## src/rtl/ads_multich_capture_if.sv

```systemverilog
// Sample stream from the multichannel ADC capture block to the downstream packetiser.
interface ads_multich_capture_if #(
  parameter int DATA_WIDTH = 24,
  parameter int NUM_CH     = 2
) ();
  localparam int CW = (NUM_CH > 1) ? $clog2(NUM_CH) : 1;

  logic [DATA_WIDTH-1:0] m_data;
  logic [CW-1:0]         m_chan;
  logic                  m_last;
  logic                  m_valid;
  logic                  m_ready;

  modport master (output m_data, m_chan, m_last, m_valid, input m_ready);
  modport slave  (input m_data, m_chan, m_last, m_valid, output m_ready);
endinterface

```

## src/rtl/ads_multich_capture.sv

```systemverilog
// Parallel capture of NUM_CH ADS167x-style serial ADCs sharing START/DRDY_n/SCLK,
// presenting each frame as NUM_CH stream beats through a one-frame buffer.
module ads_multich_capture #(
  parameter int DATA_WIDTH     = 24,
  parameter int NUM_CH         = 2,
  parameter int START_CYCLES   = 4,
  parameter int TIMEOUT_CYCLES = 65535
) (
  input  logic                          clk,
  input  logic                          rst,
  input  logic                          measure,
  input  logic                          run,
  output logic                          sclk,
  input  logic                          drdy_n,
  input  logic [NUM_CH-1:0]             drr,
  output logic                          start,
  output logic                          busy,
  ads_multich_capture_if.master         m,
  output logic                          timeout_err,
  output logic [15:0]                   overrun_cnt
);

  localparam int CW  = (NUM_CH > 1) ? $clog2(NUM_CH) : 1;
  localparam int BCW = $clog2(DATA_WIDTH);
  localparam int SCW = (START_CYCLES > 1) ? $clog2(START_CYCLES) : 1;
  localparam int TOW = (TIMEOUT_CYCLES > 0) ? $clog2(TIMEOUT_CYCLES + 1) : 1;

  localparam logic [BCW-1:0] BIT_LAST   = BCW'(DATA_WIDTH - 1);
  localparam logic [CW-1:0]  CH_LAST    = CW'(NUM_CH - 1);
  localparam logic [SCW-1:0] START_LAST = SCW'(START_CYCLES - 1);
  localparam logic [TOW-1:0] TO_LIMIT   = TOW'(TIMEOUT_CYCLES);

  typedef enum logic [2:0] {
    S_IDLE,
    S_START,
    S_WAIT_HIGH,
    S_WAIT_DRDY,
    S_SHIFT
  } state_t;

  state_t                r_state;
  state_t                w_next_state;
  logic                  r_cont;
  logic                  w_next_cont;
  logic [SCW-1:0]        r_start_ct;
  logic [BCW-1:0]        r_bit_ct;
  logic [TOW-1:0]        r_to_ct;
  logic                  w_in_wait;
  logic                  w_to_expired;
  logic                  w_to_hit;
  logic                  r_timeout_err;

  // Bit 0 is never stored: the final bit is taken straight from drr at hand-off.
  logic [DATA_WIDTH-1:1] r_shift [NUM_CH];
  logic [DATA_WIDTH-1:0] w_frame [NUM_CH];
  logic [DATA_WIDTH-1:0] r_buf   [NUM_CH];
  logic                  r_valid;
  logic [CW-1:0]         r_beat;
  logic [15:0]           r_overrun;

  logic                  w_frame_done;
  logic                  w_beat_xfer;
  logic                  w_last_xfer;
  logic                  w_load;

  assign sclk = clk;

  assign w_in_wait    = (r_state == S_WAIT_HIGH) || (r_state == S_WAIT_DRDY);
  assign w_to_expired = (TIMEOUT_CYCLES != 0) && w_in_wait && (r_to_ct == TO_LIMIT);
  assign w_frame_done = (r_state == S_SHIFT) && (r_bit_ct == BIT_LAST);
  assign w_beat_xfer  = r_valid && m.m_ready;
  assign w_last_xfer  = w_beat_xfer && (r_beat == CH_LAST);
  assign w_load       = w_frame_done && (!r_valid || w_last_xfer);

  always_ff @(posedge clk) begin
    if (rst) begin
      r_state <= S_IDLE;
      r_cont  <= 1'b0;
    end else begin
      r_state <= w_next_state;
      r_cont  <= w_next_cont;
    end
  end

  always_comb begin
    w_next_state = r_state;
    w_next_cont  = r_cont;
    w_to_hit     = 1'b0;
    case (r_state)
      S_IDLE: begin
        if (run) begin
          w_next_state = S_START;
          w_next_cont  = 1'b1;
        end else if (measure) begin
          w_next_state = S_START;
          w_next_cont  = 1'b0;
        end
      end
      S_START: begin
        if (r_start_ct == START_LAST) w_next_state = S_WAIT_HIGH;
      end
      S_WAIT_HIGH: begin
        if (r_cont && !run) begin
          w_next_state = S_IDLE;
        end else if (w_to_expired) begin
          w_next_state = S_IDLE;
          w_to_hit     = 1'b1;
        end else if (drdy_n) begin
          w_next_state = S_WAIT_DRDY;
        end
      end
      S_WAIT_DRDY: begin
        if (r_cont && !run) begin
          w_next_state = S_IDLE;
        end else if (w_to_expired) begin
          w_next_state = S_IDLE;
          w_to_hit     = 1'b1;
        end else if (!drdy_n) begin
          w_next_state = S_SHIFT;
        end
      end
      S_SHIFT: begin
        if (r_bit_ct == BIT_LAST) w_next_state = (r_cont && run) ? S_WAIT_HIGH : S_IDLE;
      end
      default: w_next_state = S_IDLE;
    endcase
  end

  always_ff @(posedge clk) begin
    if (rst) begin
      r_start_ct    <= '0;
      r_bit_ct      <= '0;
      r_to_ct       <= '0;
      r_timeout_err <= 1'b0;
    end else begin
      r_start_ct    <= (r_state == S_START) ? r_start_ct + 1'b1 : '0;
      r_bit_ct      <= (r_state == S_SHIFT) ? r_bit_ct + 1'b1 : '0;
      // Restarts on every wait-state entry, so each wait gets its own budget.
      r_to_ct       <= (w_in_wait && (w_next_state == r_state)) ? r_to_ct + 1'b1 : '0;
      r_timeout_err <= w_to_hit;
    end
  end

  always_ff @(posedge clk) begin
    if (rst) begin
      for (int unsigned ch = 0; ch < NUM_CH; ch++) r_shift[ch] <= '0;
    end else if ((r_state == S_SHIFT) && (r_bit_ct != BIT_LAST)) begin
      for (int unsigned ch = 0; ch < NUM_CH; ch++) r_shift[ch][BIT_LAST - r_bit_ct] <= drr[ch];
    end
  end

  always_comb begin
    for (int unsigned ch = 0; ch < NUM_CH; ch++) w_frame[ch] = {r_shift[ch], drr[ch]};
  end

  always_ff @(posedge clk) begin
    if (rst) begin
      for (int unsigned ch = 0; ch < NUM_CH; ch++) r_buf[ch] <= '0;
      r_valid   <= 1'b0;
      r_beat    <= '0;
      r_overrun <= '0;
    end else begin
      if (w_load) begin
        for (int unsigned ch = 0; ch < NUM_CH; ch++) r_buf[ch] <= w_frame[ch];
        r_valid <= 1'b1;
        r_beat  <= '0;
      end else if (w_beat_xfer) begin
        if (r_beat == CH_LAST) begin
          r_valid <= 1'b0;
          r_beat  <= '0;
        end else begin
          r_beat <= r_beat + 1'b1;
        end
      end
      if (w_frame_done && !w_load && (r_overrun != '1)) r_overrun <= r_overrun + 1'b1;
    end
  end

  assign start       = (r_state == S_START);
  assign busy        = (r_state != S_IDLE);
  assign timeout_err = r_timeout_err;
  assign overrun_cnt = r_overrun;

  assign m.m_data  = r_buf[r_beat];
  assign m.m_chan  = r_beat;
  assign m.m_last  = r_valid && (r_beat == CH_LAST);
  assign m.m_valid = r_valid;

endmodule
```

## src/flat_wrapper.sv

```systemverilog
// flat-port wrapper written by rule: the top's interface ports become plain ports
module ads_multich_capture_flat 
#(
  parameter int DATA_WIDTH     = 24,
  parameter int NUM_CH         = 2,
  parameter int START_CYCLES   = 4,
  parameter int TIMEOUT_CYCLES = 65535
)
  (clk, rst, measure, run, sclk, drdy_n, drr, start, busy, timeout_err, overrun_cnt, m_m_data, m_m_chan, m_m_last, m_m_valid, m_m_ready);
  ads_multich_capture_if #(.DATA_WIDTH(DATA_WIDTH), .NUM_CH(NUM_CH)) m_i ();
  input  logic clk;
  input  logic rst;
  input  logic measure;
  input  logic run;
  output logic sclk;
  input  logic drdy_n;
  input  logic [NUM_CH-1:0] drr;
  output logic start;
  output logic busy;
  output logic timeout_err;
  output logic [15:0] overrun_cnt;
  output wire logic [$bits(m_i.m_data)-1:0] m_m_data;
  output wire logic [$bits(m_i.m_chan)-1:0] m_m_chan;
  output wire logic [$bits(m_i.m_last)-1:0] m_m_last;
  output wire logic [$bits(m_i.m_valid)-1:0] m_m_valid;
  input wire logic [$bits(m_i.m_ready)-1:0] m_m_ready;
  assign m_m_data = m_i.m_data;
  assign m_m_chan = m_i.m_chan;
  assign m_m_last = m_i.m_last;
  assign m_m_valid = m_i.m_valid;
  assign m_i.m_ready = m_m_ready;
  ads_multich_capture #(.DATA_WIDTH(DATA_WIDTH), .NUM_CH(NUM_CH), .START_CYCLES(START_CYCLES), .TIMEOUT_CYCLES(TIMEOUT_CYCLES)) u_core (.clk(clk), .rst(rst), .measure(measure), .run(run), .sclk(sclk), .drdy_n(drdy_n), .drr(drr), .start(start), .busy(busy), .m(m_i), .timeout_err(timeout_err), .overrun_cnt(overrun_cnt));
endmodule
```

## config.mk

```make
export PLATFORM = ihp-sg13g2
export DESIGN_NAME = ads_multich_capture_flat
export DESIGN_NICKNAME = d
export VERILOG_FILES = /design/src/rtl/ads_multich_capture_if.sv /design/src/rtl/ads_multich_capture.sv /design/src/flat_wrapper.sv
export SDC_FILE = /design/constraint.sdc
export NUM_CORES = 1
export LEC_CHECK = 0
export BUFFER_PORTS_ARGS = -buffer_cell sg13g2_buf_4
export CORE_ASPECT_RATIO = 0.5
export CORE_UTILIZATION = 55
export CTS_BUF_LIST = sg13g2_buf_8
export CTS_CLUSTER_DIAMETER = 100
export DETAILED_ROUTE_END_ITERATION = 10
export PLACE_DENSITY = 0.83
export SYNTH_ARGS = -nofsm -noshare
export SYNTH_HDL_FRONTEND = slang
export SYNTH_SLANG_ARGS = --single-unit
```

## constraint.sdc

```tcl
create_clock -name clk -period 2.2 [get_ports clk]
set_clock_uncertainty 0.1 [all_clocks]
set_input_delay 0.44 -clock clk [delete_from_list [all_inputs] [get_ports clk]]
set_output_delay 0.44 -clock clk [all_outputs]
set_load 0.01 [all_outputs]
```

Word level (Yosys, flattened, before mapping)
Memory sizes are Yosys's and may differ from the RTL's. A register that Yosys moved wholly into a read port is not among the register bits. Index checks and enable logic that the tools add are counted.

$add $sub $neg: 6. Magnitude comparators: 2. Equality and inequality tests: 10. Multiplexer cells: 79. Bitwise logic cells: 52. Reduce and logical (&&, ||, !) cells: 31.

Operators with widths (number): 2-to-1 mux 1 bit (63); 2-to-1 mux 24 bit (2); bitwise OR 1 bit (48); adder 16 x 1 -> 16 bit, second input constant (2); 2-to-1 mux 3 bit (10); 2-to-1 mux 23 bit (1); equality test 16 bit, second input constant (1); inequality test 16 bit, second input constant (1); case mux 3 bit (5 select lines) (1); logical AND 1 bit (13); OR reduction 2 bit (5); equality test 3 x 2 -> 1 bit, second input constant (2); < comparator 5 x 6 -> 1 bit, second input constant (1); nonzero test 2 bit (3); adder 5 x 1 -> 5 bit, second input constant (1); demux 1 bit (select 5 bit) (1); equality test 5 bit, second input constant (1); >= comparator 5 x 1 -> 1 bit, second input constant (1); inequality test 5 bit, second input constant (1); subtractor 5 bit, first input constant (1); NOT 1 bit (4); AND reduction 2 bit (2); equality test 3 x 1 -> 1 bit, second input constant (1); equality test 3 bit (1); other kinds (10) (13).

Register bits: 46. Memory bits (writable): 94. Bits of input ports: 8. Output and inout bits: 47. Memories: 2.

Memories: u_core.r_buf (depth 2, bits a word 24, rd ports 1, clocked after Yosys merged registers in 1, write ports 2, RTL line ads_multich_capture.sv:56) `logic [DATA_WIDTH-1:0] r_buf [NUM_CH];`; u_core.r_shift (depth 2, bits a word 23, rd ports 2, clocked after Yosys merged registers in 0, write ports 2, RTL line ads_multich_capture.sv:54) `logic [DATA_WIDTH-1:1] r_shift [NUM_CH];`.

Depth between registers and ports, before layout
Gate-level depths: netlist (run 1).

Word-level depth: 10. Gate-level depth with buffers: 10. Mapped depth without buffers: 5.

==> results.py, run 1 <==
metrics = {
    "floorplan": {
        "core_area_um2": 21310,
        "nWellTaps": 0,
        "start_util_pct": 56.47,
        "rows": 27,
        "die_width_um": 244.2,
        "dieHeight_um": 139.6,
        "ios": 55,
        "die_area_um2": 34090,
    },
    "placed_design": {
        "place_ws_ns": 0.2695,
        "numPortBuffers": 54,
        "dp_hpwl_um": 14400,
        "gp_congestion": 0.4847,
    },
    "status": {
        "violations": "fanout limit",
        "outcome": "finished with violations",
    },
    "sta": {
        "setup_violations": 0,
        "maxSlewViolCount": 0,
        "max_slew_margin_pct": 81.64,
        "grt_setup_unrepaired": "false",
        "min_period_over_period_pct": 84.24,
        "hold_violations": 0,
        "setup_tns_ns": 0,
        "max_freq_mhz": 539.6,
        "worst_pin_slew_ns": 0.4605,
        "finalWorstSetupSlack_ns": 0.3467,
        "drv_fanout": 1,
        "period_minus_slack_ns": 1.853,
        "holdWs_ns": 0.1792,
    },
    "grt": {
        "grt.total_usage_pct": 8.071,
        "grt_max_degree": 17,
        "overflow": 0,
        "grt_pass1_vias": 5181,
        "grt_pass1_wl_um": 32410,
        "antenna_found_initial": 0,
    },
    "detailed_routing": {
        "drc": 0,
        "ant_nets": 0,
        "drtPass1Iterations": 4,
        "vias": 4922,
        "dr.first_iter.drc_count": 267,
        "avgRoutedWirePerCell_um": 22.13,
        "drt-vias-per-instance": 5.475,
        "routed_wl_um": 19900,
    },
    "synthesis": {
        "ys_types": 30,
        "netlist_area_um2": 12030,
        "ys.warnings.count": 1,
        "synth_area_per_cell_um2": 18.77,
        "ys_ff_latch": 141,
        "ys_seq_area_share_pct": 57.40,
        "syn_inst": 641,
    },
    "layout": {
        "diodes": 0,
        "multi_input_area_um2": 4398,
        "final_nets": 896,
        "final_cell_mix": "141 x dfrbpq_1, 141 x tiehi, 73 x inv_1, 73 x mux2_1, 64 x nand2_1",
        "area_growth_syn_to_layout_pct": 25.20,
        "drive_gt1_share_pct": 12.35,
        "final-seq-area_um2": 6907,
        "nFillCells": 929,
    },
    "setup_path": {
        "critPathCaptureType": "output pin",
        "cp_max_fo": 8,
        "cp.arrival_ns": 1.31,
        "critPathLaunchType": "register",
        "cpMaxStageDelayCell": "dfrbpq_1",
        "path_cells": "buf_1, mux2_1, buf_4",
        "criticalPathCategory": "register to output pin",
        "cp.required_ns": 1.66,
        "ff2ff_path_depth": 6,
        "cpPeakStageDelay_ns": 0.34,
    },
    "job": {
        "max_cap_viol_count": 0,
    },
    "clock_network": {
        "clk_latency_ns": 0.36,
        "ctsHoldBuffers": 0,
        "cts_tree": "built",
        "post-cts-setup-buffers": 0,
        "clk_pin_slew_worst_paths_ns": 0.02,
        "cts_resized": 0,
    },
    "power_and_ir_drop": {
        "ir_worst_vdd_uv": 7642,
        "total_leakage_power_nw": 494.3,
        "cellPowerDensity_nw_per_um2": 413.1,
    },
    "hold_path": {
        "holdCritPathClass": "register to register",
        "hold-path-cell-count": 2,
    },
}
## cells in the mapped netlist
library cell  count  area, µm²
buf_4             2      29.03
nor2b_1           6      54.43
inv_1            60      326.6
buf_1            30      217.7
nand4_1          15      163.3
dfrbpq_1        141       6907
and2_1           15      136.1
a22oi_1           1      10.85
nor2_1           25      181.4
or4_1             1      14.52
or2_1             2      18.14
or3_1             1      12.70
buf_2            11      99.79
nand3_1          12      108.9
nor4_1           11      119.8
nor3_2            3      48.99
mux2_1           73       1325
buf_8             2      47.17
a221oi_1          3      43.55
o21ai_1          52      471.7
and4_1            7      101.6
nor3_1           34      308.4
nand2b_1          4      36.29
nand2_1          64      464.5
xnor2_1          16      232.2
a21o_1            6      76.20
tiehi             1      7.258
xor2_1           10      145.2
and3_1            7      88.91
a21oi_1          26      235.9
## final cells by class
class	count	share of cell area, %
sequential	141	45.85
multi-input combinational	394	29.19
clock buffer	53	8.238
timing repair buffer	97	7.286
tie	141	6.793
inverter	60	2.168
clock inverter	13	0.4697
## critical path: cells and delay by family (launching register included)
family,cells,cell delay (ns)
buffers and inverters,2,0.38
flip-flops,1,0.34
multiplexers,1,0.23
## registers in the layout, indices dropped and copies added (netlist names), named ones only
name	cells
u_core.m.m_chan	1
u_core.m.m_valid	1
u_core.overrun_cnt	16
u_core.r_bit_ct	5
u_core.r_buf	48
u_core.r_cont	1
u_core.r_shift	46
u_core.r_start_ct	2
u_core.r_state	3
u_core.r_to_ct	16
u_core.timeout_err	1
## kinds of logic after synthesis
group | count (synthesis) | share of synthesized area (%)
AND/OR/NAND/NOR | 207 | 15.44
flip-flops | 141 | 57.40
buffers and inverters | 105 | 5.986
AO/OA/AOI/OAI | 88 | 6.966
multiplexers | 73 | 11.01
XOR/XNOR | 26 | 3.136
other | 1 | 0.06031
## where the power goes
| part | internal, mW | switching [mW] | total, mW |
|---|---|---|---|
| combinational | 0.0427 | 0.0815 | 0.124 |
| sequential | 3.48 | 0.00302 | 3.48 |
| clock | 1.76 | 0.856 | 2.62 |
## worst paths after layout
path	startpoint	endpoint	slack (ns)
worst max-delay path	register	m_m_data[21]	0.35
worst min-delay path	u_core.r_buf[0][11]	u_core.r_buf[0][11]	0.18
worst max register to register	u_core.r_state[0]	u_core.r_shift[0][8]	0.41
worst min register to register	u_core.r_buf[0][11]	u_core.r_buf[0][11]	0.18
## metal layers
metal	GRT usage (%)	wire, µm	vias up
Metal1	-	-	2640
Metal5	0	0	-
Metal3	12.63	8408	85
Metal4	0.03858	411	0
Metal2	20.41	11080	2197
## stage by stage
stage / power [mW] / instance area [µm²] / utilization, % / std cells
floorplan: 3.614 / 13050 / - / 781
global placement: 3.649 / 13770 / 64.61 / 834
detailed placement: 3.651 / 13770 / 64.61 / 834
CTS: 6.236 / 15070 / 70.69 / 899
global route: 6.399 / 15070 / 70.69 / 899
finish: 6.223 / 15070 / 70.69 / 899
No activity file was read; power rests on OpenSTA's default activity.
==> run 2: changes to the inputs <==
==> constraint.sdc (replaced) <==
create_clock -name clk -period 1.8 [get_ports clk]
set_clock_uncertainty 0.1 [all_clocks]
set_input_delay 0.36 -clock clk [delete_from_list [all_inputs] [get_ports clk]]
set_output_delay 0.36 -clock clk [all_outputs]
set_load 0.01 [all_outputs]
==> run 2 against run 1 <==
  * Power grew 22%
  * Worst setup slack lost 0.23 ns
  * The run still ends with fanout limit unresolved
  * Final cell count grew 1.4%
  * Largest cell class unchanged
==> results.py, run 2 (synthesized netlist as in run 1, its figures left out) <==
metrics = {
    "hold_path": {
        "hp-start": "drr[0]",
        "holdCritPathClass": "input port to register",
    },
    "grt": {
        "grt_pass1_wl_um": 33200,
        "grt.total_usage_pct": 8.224,
        "overflow": 0,
        "grt_max_degree": 17,
        "grt_pass1_vias": 5237,
        "antenna_found_initial": 0,
    },
    "floorplan": {
        "nWellTaps": 0,
        "core_area_um2": 21310,
        "start_util_pct": 56.47,
        "die_area_um2": 34090,
        "ios": 55,
        "dieHeight_um": 139.6,
        "die_width_um": 244.2,
        "rows": 27,
    },
    "clock_network": {
        "clk_pin_slew_worst_paths_ns": 0.02,
        "clk_latency_ns": 0.36,
        "cts_tree": "built",
        "ctsHoldBuffers": 0,
    },
    "detailed_routing": {
        "wl_metal4_um": 217,
        "drt-vias-per-instance": 5.391,
        "drc": 0,
        "metal3_length_um": 8522,
        "routed_wl_um": 19870,
        "vias": 4917,
        "dr.first_iter.drc_count": 199,
        "drt-metal2-wl_um": 11130,
        "ant_nets": 0,
        "drtPass1Iterations": 4,
        "avgRoutedWirePerCell_um": 21.79,
    },
    "power_and_ir_drop": {
        "p_clk_share_pct": 41.9,
        "netSwitchingFraction_pct": 15.01,
        "p_switching_mw": 1.142,
        "cellPowerDensity_nw_per_um2": 498.1,
        "intPower_mw": 6.465,
        "pwr-share-seq_pct": 55.9,
        "p_comb_share_pct": 2.1,
        "ir_worst_vdd_uv": 9149,
        "total_leakage_power_nw": 484.7,
    },
    "sta": {
        "max_freq_mhz": 592.6,
        "worst_pin_slew_ns": 0.3257,
        "min_period_over_period_pct": 93.75,
        "drv_fanout": 1,
        "maxSlewViolCount": 0,
        "holdWs_ns": 0.1120,
        "max_slew_margin_pct": 87.01,
        "setup_tns_ns": 0,
        "grt_setup_unrepaired": "false",
        "hold_violations": 0,
        "setup_violations": 0,
        "period_minus_slack_ns": 1.688,
    },
    "placed_design": {
        "dpl_cell_area_um2": 13950,
        "gp_congestion": 0.4836,
        "numPortBuffers": 54,
        "dp_hpwl_um": 14670,
        "place_inst": 845,
    },
    "setup_path": {
        "cpPeakStageDelay_ns": 0.35,
        "path_cells": "buf_2, mux2_1, buf_4",
        "cp.required_ns": 1.34,
        "path_buf_inv": 2,
        "critPathCaptureType": "output pin",
        "cp.arrival_ns": 1.23,
        "critPathLaunchType": "register",
        "cpMaxStageDelayCell": "dfrbpq_1",
        "crit_family": "flip-flops",
        "r2r_start": "u_core.r_state[0]",
        "criticalPathCategory": "register to output pin",
        "cp_max_fo": 8,
    },
    "layout": {
        "diodes": 0,
        "fin_area_um2": 15270,
        "final_cell_mix": "141 x dfrbpq_1, 141 x tiehi, 73 x inv_1, 73 x mux2_1, 64 x nand2_1",
        "multi_input_area_um2": 4402,
        "final_nets": 909,
        "layoutNonFillerInstCount": 912,
        "largest_register": "u_core.r_buf",
        "area_growth_syn_to_layout_pct": 26.93,
        "drive_gt1_share_pct": 13.38,
        "largestRegisters": "u_core.r_buf (48), u_core.r_shift (46)",
        "largest_reg_flops": 48,
        "nFillCells": 914,
        "final-seq-area_um2": 6907,
    },
    "status": {
        "outcome": "finished with violations",
        "violations": "fanout limit",
    },
    "job": {
        "max_cap_viol_count": 0,
    },
}
==> run 2: cell types whose count changed in the layout (fill, tap and decap cells not counted) <==
cell     change
buf_8        +6
nor2b_2      +1
nor2b_1      -1
buf_2        +3
buf_4        +1
buf_1        +3
==> run 2: repair_timing <==
| action | in CTS | in global routing |
|---|---|---|
| setup buffers | 0 | 2 |
| gates resized for setup | 0 | 3 |
| endpoints found under the setup margin | 0 | 21 |
==> run 2: metal layers <==
layer	track usage, %	up-vias	part of all wire, %
Metal1	-	2673	-
Metal2	20.55	2189	56
Metal3	13.02	55	43
Metal4	0.1029	0	1.1
Metal5	0	-	0
==> run 2: per-stage QoR <==
stage	power, mW	setup WS (ns)	utilization, %
after floorplan	4.418	0.2774	-
after global placement	4.470	0.1434	65.42
after detailed placement	4.473	0.06051	65.45
after CTS	7.627	0.003786	71.54
after global routing	7.823	0.01573	71.67
final	7.607	0.1125	71.67
==> run 2: area by class of cell <==
type / instances / share of cell area [%]
multi-input combinational: 394 / 28.82
clock inverter: 13 / 0.4633
sequential: 141 / 45.22
timing repair buffer: 110 / 8.529
clock buffer: 53 / 8.125
tie: 141 / 6.700
inverter: 60 / 2.138
==> run 2: path summary, 6_finish.rpt <==
kind	end	slack, ns	cells past startpoint
max	m_m_data[18]	0.11	3
min	u_core.r_buf[0][0]	0.11	3
max reg2reg	u_core.r_shift[0][38]	0.16	6
min reg2reg	u_core.r_start_ct[0]	0.18	1
==> run 2: power groups by stage <==
stage / combinational (mW) / sequential (mW) / clock [mW]
6_report: 0.162 / 4.26 / 3.19
5_1_grt: 0.181 / 4.25 / 3.39
4_1_cts: 0.155 / 4.26 / 3.22
3_5_place_dp: 0.154 / 4.29 / 0.0282
3_3_place_gp: 0.152 / 4.29 / 0.0282
2_1_floorplan: 0.114 / 4.29 / 0.0146
==> run 2: worst reg2reg max path, stage by stage (launching register included) <==
cell      delay (ns)
dfrbpq_1        0.21
nor2_1          0.18
nand3_1         0.21
buf_1           0.16
nor3_2          0.22
a21oi_1         0.24
mux2_1          0.20
==> run 3: changes to the inputs <==
--- a/config.mk
+++ b/config.mk
@@ -8,10 +8,10 @@
 export BUFFER_PORTS_ARGS = -buffer_cell sg13g2_buf_4
 export CORE_ASPECT_RATIO = 0.5
 export CORE_UTILIZATION = 55
-export CTS_BUF_LIST = sg13g2_buf_8
+export CTS_BUF_LIST = sg13g2_buf_2 sg13g2_buf_4 sg13g2_buf_8
 export CTS_CLUSTER_DIAMETER = 100
 export DETAILED_ROUTE_END_ITERATION = 10
-export PLACE_DENSITY = 0.83
+export PLACE_DENSITY_LB_ADDON = 0.25
 export SYNTH_ARGS = -nofsm -noshare
 export SYNTH_HDL_FRONTEND = slang
 export SYNTH_SLANG_ARGS = --single-unit
==> run 3 against run 2 <==
  * The flow still finishes with violations (fanout limit)
  * Die area did not move
  * Combinational power shrank 3%
  * Final cell count grew 0.11%
  * Flip-flop and latch count is the same
  * Clock power down 4%
  * Sequential share of layout area grew 0.13 points
  * Count of clock-buffer cells in the layout fell by 2
==> results.py, run 3 (synthesized netlist as in run 1, its figures left out) <==
metrics = {
    "grt": {
        "antenna_found_initial": 0,
        "grt.total_usage_pct": 7.931,
        "grt_pass1_wl_um": 32230,
        "grt_pass1_vias": 5205,
        "overflow": 0,
        "grt_max_degree": 17,
    },
    "layout": {
        "largest_register": "u_core.r_buf",
        "final_cell_mix": "141 x dfrbpq_1, 141 x tiehi, 73 x inv_1, 73 x mux2_1, 64 x nand2_1",
        "area_growth_syn_to_layout_pct": 26.57,
        "final_nets": 909,
        "largest_reg_flops": 48,
        "drive_gt1_share_pct": 13.47,
        "largestRegisters": "u_core.r_buf (48), u_core.r_shift (46)",
        "nFillCells": 927,
        "diodes": 0,
        "fin_area_um2": 15230,
    },
    "setup_path": {
        "r2r-end": "u_core.r_shift[0][37]",
        "cp.required_ns": 1.34,
        "reg2reg_slack_ns": 0.18,
        "r2r_start": "u_core.r_state[0]",
        "setup.worst_path.start": "clk",
        "cp.arrival_ns": 1.27,
        "cp_max_fo": 16,
        "critPathCaptureType": "output pin",
        "critPathLaunchType": "clock port",
        "ff2ff_path_depth": 6,
        "criticalPathCategory": "clock port to output pin",
    },
    "detailed_routing": {
        "metal3_length_um": 8569,
        "routed_wl_um": 19770,
        "drt-metal2-wl_um": 10860,
        "dr.first_iter.drc_count": 226,
        "ant_nets": 0,
        "vias": 4909,
        "drtPass1Iterations": 4,
        "drt-vias-per-instance": 5.377,
        "drc": 0,
        "avgRoutedWirePerCell_um": 21.65,
        "wl_metal4_um": 341,
    },
    "placed_design": {
        "dp_hpwl_um": 14950,
        "dpl_cell_area_um2": 13970,
        "numPortBuffers": 54,
        "gp_congestion": 0.4825,
    },
    "floorplan": {
        "die_width_um": 244.2,
        "rows": 27,
        "die_area_um2": 34090,
        "nWellTaps": 0,
        "core_area_um2": 21310,
        "ios": 55,
        "dieHeight_um": 139.6,
        "start_util_pct": 56.47,
    },
    "sta": {
        "worst_pin_slew_ns": 0.3209,
        "setup_tns_ns": 0,
        "maxSlewViolCount": 0,
        "drv_fanout": 1,
        "hold_violations": 0,
        "setup_violations": 0,
        "grt_setup_unrepaired": "false",
        "max_slew_margin_pct": 87.20,
    },
    "clock_network": {
        "ctsHoldBuffers": 0,
        "clk_latency_ns": 0.30,
        "clk_pin_slew_worst_paths_ns": 0.02,
        "h-tree-depth": 5,
        "cts_buffer_depth": 3,
        "cts_tree": "built",
        "clock-root-buffer": "buf_8",
        "cts-buffers-inserted": 49,
    },
    "power_and_ir_drop": {
        "total_leakage_power_nw": 483.0,
        "total_power_mw": 7.480,
        "ir_worst_vdd_uv": 8578,
        "cellPowerDensity_nw_per_um2": 491.1,
    },
    "hold_path": {
        "holdCritPathClass": "input port to register",
        "hold-path-cell-count": 3,
        "hp-start": "run",
        "holdPathEnd": "u_core.r_cont",
    },
    "status": {
        "violations": "fanout limit",
        "outcome": "finished with violations",
    },
    "job": {
        "max_cap_viol_count": 0,
    },
}
[run 3: layout make-up]
type                       count  area [µm²]  area share, %
sequential                   141        6907          45.35
multi-input combinational    394        4402          28.90
timing repair buffer         113        1321          8.673
clock buffer                  51        1179          7.744
tie                          141        1023          6.719
inverter                      60       326.6          2.144
clock inverter                13       70.76         0.4646
[run 3: per-layer routing]
| metal | vias to the layer above | part of all wire [%] | track usage [%] |
|---|---|---|---|
| Metal2 | 2170 | 55 | 19.47 |
| Metal3 | 77 | 43 | 12.91 |
| Metal4 | 0 | 1.7 | 0 |
| Metal1 | 2662 | - | - |
| Metal5 | - | 0 | 0 |
[run 3: power by group]
part,switching (mW),internal (mW)
combinational,0.0997,0.0576
sequential,0.00379,4.25
clock,1.03,2.04
total,1.13,6.35
[run 3: how the worst max path moves through the flow]
stage	endpoint	slack [ns]	cells after the start
5_1_grt	u_core.overrun_cnt[14]	0.03	8
4_1_cts	sclk	0.06	4
3_5_place_dp	u_core.r_buf[0][14]	0.14	7
6_report	sclk	0.07	4
3_3_place_gp	u_core.r_buf[0][23]	0.19	7
2_1_floorplan	u_core.r_shift[0][12]	0.28	7
[run 3: worst max-delay path: stages]
cell and delay, ns:
buf_8 0.12, buf_8 0.10, buf_8 0.07, buf_4 0.07
[run 3: per-stage QoR]
stage / hold slack (ns) / setup slack (ns) / util [%] / instances
2_1_floorplan: 0.1594 / 0.2774 / - / 781
3_3_place_gp: 0.1721 / 0.1881 / 65.58 / 848
3_5_place_dp: 0.1760 / 0.1362 / 65.58 / 848
4_1_cts: 0.1491 / 0.06120 / 71.38 / 911
5_1_grt: 0.1509 / 0.02802 / 71.47 / 913
6_report: 0.1673 / 0.07350 / 71.47 / 913
[run 3: repair_timing]
| action | 4_1_cts | 5_1_grt |
|---|---|---|
| setup buffers | 0 | 2 |
| setup endpoints to repair | 0 | 2 |
| gates resized for setup | 0 | 1 |
